## src/rtl/mod_accumulator.sv

```systemverilog
// Framed modular accumulator: sums residue beats mod m and reports one
// result, beat count and error flag per frame over a valid/ready handshake.
module mod_accumulator #(
    parameter int WIDTH = 32
) (
    input  logic             clk,
    input  logic             rst_n,
    input  logic [WIDTH-1:0] m,
    input  logic [WIDTH-1:0] in_data,
    input  logic             in_valid,
    input  logic             in_last,
    output logic             in_ready,
    output logic [WIDTH-1:0] result,
    output logic [WIDTH-1:0] count,
    output logic             error,
    output logic             out_valid,
    input  logic             out_ready
);

    typedef enum logic [1:0] {
        S_IDLE = 2'd0,
        S_ACC  = 2'd1,
        S_OUT  = 2'd2
    } state_t;

    state_t           r_state;
    state_t           w_state_next;
    logic             r_live;
    logic [WIDTH-1:0] r_acc;
    logic [WIDTH-1:0] r_m;
    logic [WIDTH-1:0] r_count;
    logic             r_error;

    logic             w_accept;
    logic             w_first;
    logic [WIDTH-1:0] w_mod;
    logic [WIDTH-1:0] w_acc_base;
    logic [WIDTH-1:0] w_cnt_base;
    logic             w_err_base;
    logic [WIDTH:0]   w_sum;
    logic [WIDTH:0]   w_sum_red;
    logic             w_bad;
    logic [WIDTH-1:0] w_acc_new;
    logic [WIDTH-1:0] w_cnt_new;
    logic             w_err_new;

    assign w_accept = in_valid && in_ready;

    // The first beat of a frame starts from a clean slate and uses the live modulus.
    assign w_first    = (r_state == S_IDLE);
    assign w_mod      = w_first ? m : r_m;
    assign w_acc_base = w_first ? '0 : r_acc;
    assign w_cnt_base = w_first ? '0 : r_count;
    assign w_err_base = w_first ? 1'b0 : r_error;

    // One spare bit holds acc + in_data, which can reach 2*(2^WIDTH-1).
    assign w_sum     = {1'b0, w_acc_base} + {1'b0, in_data};
    assign w_sum_red = (w_sum >= {1'b0, w_mod}) ? (w_sum - {1'b0, w_mod}) : w_sum;
    assign w_bad     = (w_mod == '0) || (in_data >= w_mod);
    assign w_acc_new = w_bad ? w_acc_base : w_sum_red[WIDTH-1:0];
    assign w_cnt_new = (&w_cnt_base) ? w_cnt_base : (w_cnt_base + WIDTH'(1));
    assign w_err_new = w_err_base | w_bad;

    always_ff @(posedge clk or negedge rst_n) begin
        if (!rst_n) begin
            r_state <= S_IDLE;
        end else begin
            r_state <= w_state_next;
        end
    end

    always_comb begin
        w_state_next = r_state;
        case (r_state)
            S_IDLE: if (w_accept) w_state_next = in_last ? S_OUT : S_ACC;
            S_ACC:  if (w_accept && in_last) w_state_next = S_OUT;
            S_OUT:  if (out_ready) w_state_next = S_IDLE;
            default: w_state_next = S_IDLE;
        endcase
    end

    always_comb begin
        in_ready  = r_live && (r_state != S_OUT);
        out_valid = (r_state == S_OUT);
    end

    // Holds in_ready low until the first edge after reset is released.
    always_ff @(posedge clk or negedge rst_n) begin
        if (!rst_n) begin
            r_live <= 1'b0;
        end else begin
            r_live <= 1'b1;
        end
    end

    always_ff @(posedge clk or negedge rst_n) begin
        if (!rst_n) begin
            r_acc   <= '0;
            r_m     <= '0;
            r_count <= '0;
            r_error <= 1'b0;
        end else if (w_accept) begin
            r_m     <= w_mod;
            r_acc   <= w_acc_new;
            r_count <= w_cnt_new;
            r_error <= w_err_new;
        end
    end

    assign result = r_acc;
    assign count  = r_count;
    assign error  = r_error;

endmodule
```

## config.mk

```make
export PLATFORM = ihp-sg13g2
export DESIGN_NAME = mod_accumulator
export DESIGN_NICKNAME = d
export VERILOG_FILES = /design/src/rtl/mod_accumulator.sv
export SDC_FILE = /design/constraint.sdc
export NUM_CORES = 1
export LEC_CHECK = 0
export ABC_AREA = 0
export BUFFER_PORTS_ARGS = -buffer_cell sg13g2_buf_2
export CAP_MARGIN = 0
export CORE_UTILIZATION = 29
export CTS_CLUSTER_DIAMETER = 100
export DETAILED_ROUTE_END_ITERATION = 12
export GPL_TIMING_DRIVEN = 0
export PLACE_DENSITY = 0.43
export SLEW_MARGIN = 20
export SYNTH_ARGS = -nofsm -noshare
export SYNTH_HDL_FRONTEND = slang
export SYNTH_SLANG_ARGS = --single-unit
```

## constraint.sdc

```tcl
create_clock -name clk -period 3.4 [get_ports clk]
set_clock_uncertainty 0.1 [all_clocks]
set_input_delay 0.17 -clock clk [delete_from_list [all_inputs] [get_ports clk]]
set_output_delay 0.17 -clock clk [all_outputs]
set_load 0.01 [all_outputs]
```

### Yosys cells after proc, flatten, opt, wreduce, memory -nomap -nowiden

Index checks and enable logic that the tools add are counted.

* bits in registers: 100
* output and inout bits: 67
* bits of input ports: 69

* multiplexer cells: 12
* reduce and logical (&&, ||, !) cells: 8
* order comparisons: 2
* add/sub/neg operators: 3
* bitwise operators: 1
* eq/ne operators: 6

Operators with widths (count)
* $mux 32: 6
* $add 32x32->33: 1
* $ge 33x32->1: 1
* $add 32x1->32 const B: 1
* $ge 32x32->1: 1
* $logic_not 32->1: 1
* $reduce_and 32->1: 1
* $sub 32x32->32: 1
* $mux 2: 4
* $ne 2x2->1 const B: 3
* $pmux 2 s3: 1
* $logic_and 1x1->1: 3
* $reduce_and 3->1: 1
* $eq 2x1->1 const B: 1
* $eq 2x2->1 const B: 1
* $logic_not 2->1: 1
* $ne 2x1->1 const B: 1
* $logic_or 1x1->1: 1
* $mux 1: 1
* $or 1x1->1: 1

### Depth between registers and ports, before layout

Gate-level depths: netlist of run 1.

* depth in word-level cells: 6
* depth in mapped cells: 30
* gate-level depth less buffers: 18

### Worst setup path after synthesis of run 1

OpenSTA, ideal clock, no wires.

* path kind: reg2reg
* start: register r_state[0]
* end: register r_acc[17] (netlist: result[17])
* stages on the path, launching flop included: 27
* data required time: 3.184 ns
* arrival: 3.249 ns
* buffers on the path: 8
* library setup time: 0.116 ns
* period minus slack after synthesis: 3.465 ns
* path slack: -0.065 ns
* cell sequence: dfrbpq_1 > buf_8 > or2_1 > buf_4 > buf_8 > nand3_1 > nand4_1 > o21ai_1 > a21oi_2 > a221oi_1 > mux2_2 > xnor2_1 > o21ai_1 > a22oi_1 > a21o_2 > a21o_2 > buf_8 > a221oi_1 > buf_4 > a21oi_1 > a221oi_1 > buf_4 > or2_1 > buf_4 > buf_8 > and4_1 > or4_1

* word-level cells in the longest chain between the ends: 6
* elaborated cells on any way between the ends: 14
* those cells by class: add/sub: 2; order compare: 2; eq/ne: 1; mux: 4; reduce/logical: 5

Ends and longest elaborated chain
* from (decl): RTL line 26 `state_t r_state;`
* from (signal assigned): RTL line 68 `r_state <= w_state_next;`
* $logic_not 2->1: RTL line 50 `assign w_first = (r_state == S_IDLE);`
* $mux 32: RTL line 52 `assign w_acc_base = w_first ? '0 : r_acc;`
* $add 32x32->33: RTL line 57 `assign w_sum = {1'b0, w_acc_base} + {1'b0, in_data};`
* $sub 32x32->32 or $ge 33x32->1 (tied branches): RTL line 58 `assign w_sum_red = (w_sum >= {1'b0, w_mod}) ? (w_sum - {1'b0, w_mod}) : w_sum;`
* $mux 32: RTL line 58
* $mux 32: RTL line 60 `assign w_acc_new = w_bad ? w_acc_base : w_sum_red[WIDTH-1:0];`
* to (signal assigned): RTL line 104 `r_acc <= w_acc_new;`
* to (decl): RTL line 29 `logic [WIDTH-1:0] r_acc;`

Parallel ways exist; a longest one is shown, timed or not.
A chain may end at the register's enable or synchronous reset.

### Worst setup path in the final report of run 1

* start: register r_state[0]
* end: register r_acc[26] (netlist: result[26])

Same word-level chain as after synthesis.

==> results of run 1 <==
[report_power, final]
part / internal, mW / switching, mW
clock network: 0.718 / 0.453
registers: 2.02 / 0.139
logic: 2.16 / 2.53
total: 4.90 / 3.12
[cell type report]
class                      instances  area [um2]  share of cell area
inverter                          74       406.4             0.01484
timing repair buffer             486        5547              0.2026
tie                                1       7.258           0.0002650
clock buffer                      17       749.3             0.02737
buffer                           187        2589             0.09455
multi-input combinational       1276       13110              0.4789
sequential                       100        4904              0.1791
clock inverter                    12       65.32            0.002385
[Yosys cell counts (4+ instances only)]
| master | instances |
|---|---|
| dfrbpq_1 | 100 |
| or3_1 | 11 |
| o21ai_1 | 215 |
| xor2_1 | 15 |
| and2_1 | 58 |
| nand2_1 | 165 |
| nor3_1 | 42 |
| nand4_1 | 44 |
| and4_1 | 10 |
| nor2_1 | 106 |
| nand3_1 | 80 |
| inv_1 | 72 |
| a221oi_1 | 39 |
| or4_1 | 16 |
| a22oi_1 | 44 |
| a21o_1 | 51 |
| buf_4 | 24 |
| nand3b_1 | 7 |
| or2_1 | 27 |
| nor2b_1 | 12 |
| a21oi_2 | 4 |
| buf_8 | 19 |
| and3_1 | 25 |
| xnor2_1 | 93 |
| a21oi_1 | 132 |
| nand2b_1 | 36 |
| buf_1 | 127 |
| mux2_1 | 16 |
| buf_2 | 35 |
| nor4_1 | 15 |
[cell families (layout without fill, tap and decap cells)]
logic type,Yosys count,after routing,share of synthesized area
buffers and inverters,279,776,0.1212
xor gates and xnor gates,108,108,0.07779
muxes,17,17,0.01540
and+or+nand+nor,664,664,0.2977
other,1,1,0.0003601
AOI/OAI and AO/OA,487,487,0.2444
DFF,100,100,0.2431
[sequential cells by signal, summed over array words and instances (netlist names)]
name and cells:
count 32, error 1, r_live 1, r_m 32, r_state 2, result 32
[what timing repair did]
action	in CTS	in global routing
gates resized for setup	263	85
pin swaps	78	81
endpoints found under the hold margin	3	0
setup buffers	213	60
hold buffers	4	0
setup endpoints to repair	88	66
[per-layer routing]
metal   vias up  global-route usage  routed length (um)
Metal5        -                   0                  85
Metal4       10            0.005314                4578
Metal3      542              0.1782               34440
Metal2     6642              0.2579               36350
Metal1     6825                   -                   -
[worst paths after layout]
kind,cells after the start,slack (ns),endpoint
max,38,-0.63,result[26]
min reg2reg,2,0.18,r_m[23]
min in group asynchronous,2,0.27,result[8]
min,3,0.08,r_m[8]
max in group asynchronous,5,1.97,r_m[12]
max reg2reg,38,-0.63,result[26]
[worst min-delay path, cell delays in order]
cell	delay (ns)
buf_2	0.08
a21oi_2	0.14
o21ai_1	0.07
==> summary.md, run 1 <==
| Metric | Value |
|---|---|
| Outcome | `complete, but fails checks` |
| Failing checks | `max-fanout violations, negative setup slack` |
| Clock-pin slew on the worst setup and hold paths | `0.03 ns` |
| Final antenna-violating net count | `0` |
| Biggest area consumer among synthesized cells | `dfrbpq_1` |
| Placed instance count | `1874` |
| Worst hold start | `m[8]` |
| TritonRoute pass-1 iters | `5` |
| Sequential cell area fraction in the yosys report | `0.2431` |
| H-Tree Depth | `4` |
| GPL Wtd Cong | `just over 0.5` |
| Final worst slack | `-0.6260 ns` |
| Req. time, crit path | `~3.5 ns` |
| GRT Overall Usage | `0.1084` |
| Power density cells | `292.9 nW/um2` |
| Final core utilization | `0.3991` |
| Worst path arrival time | `4.09 ns` |
| Crit-path max FO | `7` |
| Slowest CP cell | `dfrbpq_2` |
| Largest net degree at the start of global routing | `17` |
| Number of antenna violations at the first check in global routing | `0` |
| Ys flop type | `dfrbpq_1` |
| Leak Pwr | `2739 nW` |
| Synth area leaders | `dfrbpq_1, o21ai_1, xnor2_1` |
| Synth warn | `1` |
| Max-slew violations | `0` |
| Worst-margin pin slew | `0.3770 ns` |
| Max clock buf depth | `2` |
| Placed cell areas | `~22000 um2` |
| Relative slew slack | `0.8497` |
| # clock sinks | `100` |
| Flops & latches, synth | `100` |
| DR vias/cell | `6.511` |
| Post-Syn Area | `20150 um2` |
| Avg Cell Area, Syn | `12.17 um2` |
| Later-pin clock latency in the skew report | `0.32 ns` |
| Max-cap violations | `0` |
| Area Growth Syn to Fin | `35.87%` |
| Top cell type's share of synthesized area | `0.2431` |
| Max-fanout violation count | `1` |
| Fillers | `between 4000 and 5000` |
| Initial Utilization | `0.2938` |
| Core area | `68610 um2` |
| Syn nets | `1725` |
| Period utilization | `1.184` |
| # DRC | `0` |
| NumNets Final | `2212` |
| I/O Buffers | `about 110` |
| # Taps | `0` |
| Total power draw | `8.020 mW` |
| TNS Setup | `-19.43 ns` |
| Hold_ws | `0.07608 ns` |
| Crit-path max cell delay | `0.20 ns` |
| DP Wirelength | `between 50000 and 60000 um` |
| Initial DRC Count | `between 1000 and 1500` |
| Syn Inst Count | `1656` |
| Crit. End Element | `flop` |
| # diodes | `0` |
| Via Count | `14020` |
| CP bufs+invs | `21` |
| TritonCTS Buffers | `17` |
| Max Fclk | `248.4 MHz` |
| DIE AREA | `89180 um2` |
| Final count of hold timing violations | `0` |
| # IOs | `136` |
| Setup violators final | `56` |
| Fin crit period | `4.026 ns` |
| Avg WL per Cell | `35.05 um` |
| Peak supply drop | `roughly 5 mV` |
| Clock root cell | `buf_8` |
| Critical path startpoint category | `flop` |
| RSZ-0062 raised after global routing | `true` |
| Largest delay contributor family on the critical path | `buffers and inverters` |
| Final non-filler cell total | `around 2200` |
| Most common cell after layout, fill and taps aside | `buf_1` |
| Highest-count cells in the layout ignoring fill and taps | `buf_1, o21ai_1, buf_2` |
| Die span in y | `298.6 um` |
| # rows | `69` |
| Crit-path most repeated cell | `buf_16` |
| Vias in the first global route | `approximately 13000` |
| Layout cell share with drive strength beyond 1 | `0.1890` |
| Final WL | `75450 um` |
| Yosys cell types | `39` |
| Worst hold path class | `input pin to flop` |
| First-pass GRT wire length | `between 100000 and 150000 um` |
| GRT overflow | `0` |
| DIE WIDTH | `298.6 um` |
| DP Worst Slack | `-3.993 ns` |
| Crit. Startpoint | `r_state[0]` |
| Setup CP Type | `flop to flop` |
| Non-Filler Cell Area, Final | `~27000 um2` |
| CTS tree | `done` |
| RR Startpoint | `r_state[0]` |
Note: power is estimated with default switching activity, not from simulation.
==> inputs of run 2 (changes only) <==
CORE_ASPECT_RATIO = 0.9   (was unset)
SKIP_LAST_GASP = 1   (was unset)
==> run 2 against run 1 <==
  * The flow still finishes with violations (max-fanout violations, negative setup slack)
  * Clock power is essentially flat
  * Total power grew 2.2%
  * Critical path depth is the same
  * Combinational power grew 4%
  * Non-clock buffer count shrank 1
  * Global-route usage grew 0.12 points
  * Worst setup slack lost 0.070 ns
  * Highest routed layer unchanged
  * Die area is essentially flat
==> summary.md, run 2 (same netlist as run 1, synthesis figures left out) <==
| Metric | Value |
|---|---|
| Outcome | `complete, but fails checks` |
| Failing checks | `max-fanout violations, negative setup slack` |
| Final count of hold timing violations | `0 (unchanged)` |
| Area Growth Syn to Fin | `37.99%` |
| Layout cell share with drive strength beyond 1 | `0.1905 (+0.001482)` |
| Initial Utilization | `0.2957 (+0.001892)` |
| Net Sw Power | `3.137 mW (+0.57%)` |
| GRT overflow | `0 (unchanged)` |
| H-Tree Depth | `4 (unchanged)` |
| Leak Pwr | `2705 nW (-1.2%)` |
| Most common cell after layout, fill and taps aside | `buf_1` |
| # DRC | `0 (unchanged)` |
| # IOs | `136 (unchanged)` |
| Largest net degree at the start of global routing | `17 (unchanged)` |
| Combinational Power Share | `0.593 (+0.009)` |
| Hold_ws | `0.07630 ns (+0.0002167 ns)` |
| # rows | `65 (-5.8%)` |
| Worst path arrival time | `4.10 ns (about the same)` |
| Int Power | `5.057 mW (+3.2%)` |
| Highest-count cells in the layout ignoring fill and taps | `buf_1, o21ai_1, buf_2` |
| Peak supply drop | `7.896 mV (+59%)` |
| Vias in the first global route | `13500 (+1.0%)` |
| Crit. End Element | `flop` |
| Req. time, crit path | `3.40 ns (-0.06 ns)` |
| Crit-path max FO | `5 (-2)` |
| Final worst slack | `-0.6965 ns (-0.07047 ns)` |
| Avg WL per Cell | `35.30 um (+0.74%)` |
| GRT Overall Usage | `0.1096 (+0.001185)` |
| RSZ-0062 raised after global routing | `true` |
| Sequential power share | `0.264 (-0.005)` |
| Crit-path most repeated cell | `buf_16` |
| Clock root cell | `buf_16` |
| Max-cap violations | `0 (unchanged)` |
| Clock network power share | `0.143 (-0.003)` |
| Max Fclk | `244.1 MHz (-1.7%)` |
| Final antenna-violating net count | `0 (unchanged)` |
| Final core utilization | `0.4080 (+0.008852)` |
| DIE AREA | `89200 um2 (about the same)` |
| TritonCTS Buffers | `17 (unchanged)` |
| Fin crit period | `4.096 ns (+0.07047 ns)` |
| Number of antenna violations at the first check in global routing | `0 (unchanged)` |
| DIE WIDTH | `312.9 um (+4.8%)` |
| Max-slew violations | `0 (unchanged)` |
| Final non-filler cell total | `2152 (-0.046%)` |
| Later-pin clock latency in the skew report | `0.24 ns (-0.08 ns)` |
| Period utilization | `1.205 (+0.02073)` |
| Initial DRC Count | `1041 (+0.77%)` |
| TritonRoute pass-1 iters | `5 (unchanged)` |
| DR vias/cell | `6.424 (-1.3%)` |
| # diodes | `0 (unchanged)` |
| CTS tree | `done` |
| DP Wirelength | `58390 um (+1.5%)` |
| Setup CP Type | `flop to flop` |
| Relative slew slack | `0.8406 (-0.009024)` |
| Placed instance count | `1876 (+0.11%)` |
| GPL Wtd Cong | `0.4907 (-5.1%)` |
| Power density cells | `294.7 nW/um2 (+0.63%)` |
| Max-fanout violation count | `1 (unchanged)` |
| First-pass GRT wire length | `107800 um (+0.92%)` |
| Critical path startpoint category | `flop` |
| I/O Buffers | `109 (unchanged)` |
| Worst hold path class | `input pin to flop` |
| Setup violators final | `65 (+16%)` |
| # clock sinks | `100 (unchanged)` |
| TNS Setup | `-33.02 ns (-13.59 ns)` |
| Clock-pin slew on the worst setup and hold paths | `0.03 ns (about the same)` |
| DP Worst Slack | `-4.268 ns (-0.2750 ns)` |
| Die span in y | `285.1 um (-4.5%)` |
| Max clock buf depth | `2 (unchanged)` |
| Crit-path max cell delay | `0.26 ns (+0.06 ns)` |
| Via Count | `13820 (-1.4%)` |
| Final WL | `75980 um (+0.69%)` |
| NumNets Final | `2211 (-0.045%)` |
| Slowest CP cell | `nor4_2` |
| # Taps | `0 (unchanged)` |
| Core area | `68170 um2 (-0.64%)` |
| Worst-margin pin slew | `0.3996 ns (+0.02262 ns)` |
| Switch share | `0.3827 (-0.006187)` |
==> run 2: cell types whose count changed in the layout (fill, tap and decap cells not counted), sizes merged <==
cell / change
dlygate4sd3: -2
buf: +1
==> run 2: routing by layer <==
layer / vias up / wire length, um / global-route usage
Metal3: 471 / 35710 / 0.1862
Metal1: 6804 / - / -
Metal5: - / 134 / 0.0006908
Metal4: 6 / 3683 / 0.004397
Metal2: 6543 / 36450 / 0.2535
==> run 2: area by class of cell <==
type | count | area, um2
plain buffers | 190 | 2687
clock buffers | 17 | 771.1
clock inverters | 12 | 65.32
fillers | 4428 | 40360
inverters | 74 | 406.4
multi-input cells | 1276 | 13130
flip-flops and latches | 100 | 4901
tie cells | 1 | 7.258
repair buffers | 482 | 5841
==> run 2: final timing paths <==
check | from | endpoint | slack (ns) | cells past startpoint
max | r_state[0] | result[17] | -0.70 | 38
min | in_last | r_state[0] | 0.08 | 4
max reg2reg | r_state[0] | result[17] | -0.70 | 38
min reg2reg | r_m[4] | r_m[4] | 0.18 | 2
max in group asynchronous | rst_n | result[28] | 1.95 | 5
min in group asynchronous | rst_n | result[2] | 0.59 | 3
==> run 2: power groups by stage <==
stage          clock network [mW]  registers, mW  logic, mW
2_1_floorplan                   0           2.18       2.42
3_3_place_gp                    0           2.18       3.53
3_5_place_dp                    0           2.18       3.67
4_1_cts                      1.19           2.17       4.61
5_1_grt                      1.24           2.19       5.24
6_report                     1.18           2.16       4.86
==> run 2: critical path: cells and delay by family, from the launching register on <==
kind	cells	cell delay (ns)
buffers and inverters	21	1.54
AOI/OAI and AO/OA	11	1.19
and+or+nand+nor	6	0.92
DFF	1	0.18
==> run 2: what timing repair did <==
item	CTS	global route
setup buffers	216	60
pin swaps	107	84
resized for setup	308	61
setup endpoints to repair	89	66
hold endpoints to repair	1	0
hold buffers	2	0
==> run 2: per-stage QoR <==
stage,power (mW),instance area (um2)
after global routing,8.672,27810
final,8.197,27810
after global placement,5.703,21160
after CTS,7.972,26970
after floorplan,4.603,20170
after detailed placement,5.853,21960
==> inputs of run 3 (changes only) <==
--- a/config.mk
+++ b/config.mk
@@ -11,3 +11,3 @@
 export CORE_ASPECT_RATIO = 0.9
-export CORE_UTILIZATION = 29
+export CORE_UTILIZATION = 45
 export CTS_CLUSTER_DIAMETER = 100
@@ -15,3 +15,3 @@
 export GPL_TIMING_DRIVEN = 0
-export PLACE_DENSITY = 0.43
+export PLACE_DENSITY = 0.63
 export SKIP_LAST_GASP = 1
--- a/constraint.sdc
+++ b/constraint.sdc
@@ -4,2 +4,2 @@
 set_output_delay 0.17 -clock clk [all_outputs]
-set_load 0.01 [all_outputs]
+set_load 0.02 [all_outputs]
==> run 3 against run 2 <==
  * The run still ends with max-fanout violations, negative setup slack unresolved
  * First-iteration DRC count up 36%
  * Core utilization up 20 points
  * Count of clock-buffer cells in the layout unchanged
  * Register-to-register slack worse by 0.03 ns
  * Sequential cell count unchanged
  * Total power down 3.6%
  * Sequential power about the same
  * Critical path type unchanged
  * Critical endpoint is now result[15]
==> summary.md, run 3 (same netlist as run 1, synthesis figures left out) <==
| Metric | Value |
|---|---|
| Outcome | `complete, but fails checks` |
| Failing checks | `max-fanout violations, negative setup slack` |
| Placed cell areas | `21990 um2 (+0.12%)` |
| RSZ-0062 raised after global routing | `true` |
| Final count of hold timing violations | `0 (unchanged)` |
| Period utilization | `1.212 (+0.007598)` |
| Critical path startpoint category | `flop` |
| Worst path arrival time | `4.20 ns (+0.10 ns)` |
| Crit-path max FO | `8 (+3)` |
| Max Fclk | `242.6 MHz (-0.63%)` |
| Initial DRC Count | `1420 (+36%)` |
| Via Count | `14170 (+2.5%)` |
| # IOs | `136 (unchanged)` |
| Final core utilization | `0.6099 (+0.2019)` |
| First-pass GRT wire length | `97770 um (-9.3%)` |
| Max-fanout violation count | `1 (unchanged)` |
| GRT Overall Usage | `0.1411 (+0.03150)` |
| GRT overflow | `0 (unchanged)` |
| Clock network power share | `0.145 (+0.002)` |
| Number of antenna violations at the first check in global routing | `0 (unchanged)` |
| # clock sinks | `100 (unchanged)` |
| # Taps | `0 (unchanged)` |
| Final WL | `67100 um (-12%)` |
| Largest delay contributor family on the critical path | `buffers and inverters` |
| Final non-filler cell total | `2089 (-2.9%)` |
| Clock root cell | `buf_8` |
| H-Tree Depth | `4 (unchanged)` |
| NumNets Final | `2148 (-2.8%)` |
| Grt Metal4 use | `0.005321 (+0.0009236)` |
| TNS Setup | `-36.78 ns (-3.759 ns)` |
| Most common cell after layout, fill and taps aside | `buf_1` |
| Non-Filler Cell Area, Final | `26700 um2 (-4.0%)` |
| I/O Buffers | `109 (unchanged)` |
| DIE WIDTH | `258.1 um (-18%)` |
| DP Wirelength | `50150 um (-14%)` |
| Net Sw Power | `3.080 mW (-1.8%)` |
| Avg WL per Cell | `32.12 um (-9.0%)` |
| Largest net degree at the start of global routing | `17 (unchanged)` |
| Core area | `43780 um2 (-36%)` |
| Hold_ws | `0.08615 ns (+0.009847 ns)` |
| DR vias/cell | `6.782 (+5.6%)` |
| Fin crit period | `4.122 ns (+0.02583 ns)` |
| Switch share | `0.3898 (+0.007116)` |
| Max-slew violations | `0 (unchanged)` |
| Setup violators final | `65 (unchanged)` |
| Max-cap violations | `0 (unchanged)` |
| Grt Metal2 use | `0.3239 (+0.07042)` |
| CTS tree | `done` |
| Crit-path most repeated cell | `buf_16` |
| Initial Utilization | `0.4604 (+0.1647)` |
| GPL Wtd Cong | `0.5314 (+8.3%)` |
| Area Growth Syn to Fin | `32.48%` |
| DIE AREA | `60850 um2 (-32%)` |
| CP bufs+invs | `20 (-4.8%)` |
| Layout cell share with drive strength beyond 1 | `0.1829 (-0.007658)` |
| Later-pin clock latency in the skew report | `0.31 ns (+0.07 ns)` |
| # diodes | `0 (unchanged)` |
| TritonCTS Buffers | `17 (unchanged)` |
| Sequential power share | `0.274 (+0.010)` |
| Relative slew slack | `0.8620 (+0.02133)` |
| Metal3 usage | `0.2426 (+0.05646)` |
| Clock-pin slew on the worst setup and hold paths | `0.03 ns (about the same)` |
| Leak Pwr | `1272 nW (-53%)` |
| Max clock buf depth | `2 (unchanged)` |
| Placed instance count | `1876 (unchanged)` |
| Slowest CP cell | `or4_1` |
| Peak supply drop | `5.623 mV (-29%)` |
| Req. time, crit path | `3.48 ns (+0.08 ns)` |
| Final antenna-violating net count | `0 (unchanged)` |
| # DRC | `0 (unchanged)` |
| Worst hold path class | `input pin to flop` |
| Crit-path max cell delay | `0.23 ns (-0.03 ns)` |
| Int Power | `4.820 mW (-4.7%)` |
| Crit. End Element | `flop` |
| Power density cells | `295.9 nW/um2 (+0.41%)` |
| Busiest layer in global routing | `Metal2` |
| Combinational Power Share | `0.581 (-0.012)` |
| Die span in y | `235.8 um (-17%)` |
| TritonRoute pass-1 iters | `5 (unchanged)` |
| # rows | `52 (-20%)` |
| Worst-margin pin slew | `0.3461 ns (-0.05348 ns)` |
| Final worst slack | `-0.7223 ns (-0.02583 ns)` |
| Setup CP Type | `flop to flop` |
| Vias in the first global route | `13250 (-1.8%)` |
| Highest-count cells in the layout ignoring fill and taps | `buf_1, o21ai_1, buf_2` |
run 3: changes by cell type in the layout (fill, tap and decap cells not counted), moves of 2 or more:
| cell | previous run | this run |
|---|---|---|
| a21oi_1 | 110 | 114 |
| dfrbpq_2 | 1 | 5 |
| nor2_2 | 8 | 6 |
| a21oi_2 | 26 | 22 |
| nor2_1 | 101 | 103 |
| nor3_2 | 10 | 8 |
| dfrbpq_1 | 99 | 95 |
| nand2_2 | 7 | 5 |
| buf_1 | 352 | 308 |
| buf_2 | 174 | 168 |
| nor3_1 | 34 | 36 |
| nand2_1 | 159 | 161 |
| dlygate4sd3_1 | 2 | 4 |
| buf_16 | 73 | 57 |
run 3: cell type report:
class | instances | area (um2)
tie | 1 | 7.258
fill | 2382 | 17080
buffer | 193 | 2593
inverter | 74 | 406.4
multi-input combinational | 1276 | 13070
clock buffer | 17 | 749.3
clock inverter | 12 | 65.32
sequential | 100 | 4908
timing repair buffer | 416 | 4904
run 3: stage by stage:
| step | power (mW) | setup slack [ns] |
|---|---|---|
| CTS | 7.554 | -0.5929 |
| global placement | 5.632 | -1.272 |
| finish | 7.902 | -0.7223 |
| global route | 8.302 | -0.9675 |
| floorplan | 4.693 | -0.06564 |
| detailed placement | 5.803 | -3.664 |
run 3: worst paths after layout:
path,slack [ns],startpoint,depth (start not counted),endpoint
min in group asynchronous,0.39,rst_n,3,result[5]
worst max register to register,-0.72,r_state[0],36,result[15]
worst max-delay path,-0.72,r_state[0],36,result[15]
max in group asynchronous,2.18,rst_n,5,r_m[23]
worst min-delay path,0.09,in_data[31],3,error
worst min register to register,0.19,r_m[20],2,r_m[20]
run 3: power groups by stage:
stage / combinational (mW) / clock (mW) / sequential [mW]
2_1_floorplan: 2.43 / 0 / 2.26
3_3_place_gp: 3.46 / 0 / 2.17
3_5_place_dp: 3.63 / 0 / 2.17
4_1_cts: 4.24 / 1.15 / 2.16
5_1_grt: 4.92 / 1.20 / 2.19
6_report: 4.59 / 1.15 / 2.16
run 3: timing repair:
action | 4_1_cts | 5_1_grt
hold buffers | 4 | 0
gates resized for setup | 228 | 74
setup buffers | 141 | 52
endpoints found under the hold margin | 3 | 0
pin swaps | 73 | 59
setup endpoints to repair | 84 | 64
run 3: worst min-delay path, stage by stage:
cell	delay [ns]
buf_1	0.13
a21oi_1	0.10
o21ai_1	0.05
run 3: layer usage:
layer / vias up / wire (um)
Metal5: - / 204
Metal4: 23 / 5362
Metal3: 784 / 31290
Metal2: 6696 / 30240
Metal1: 6665 / -
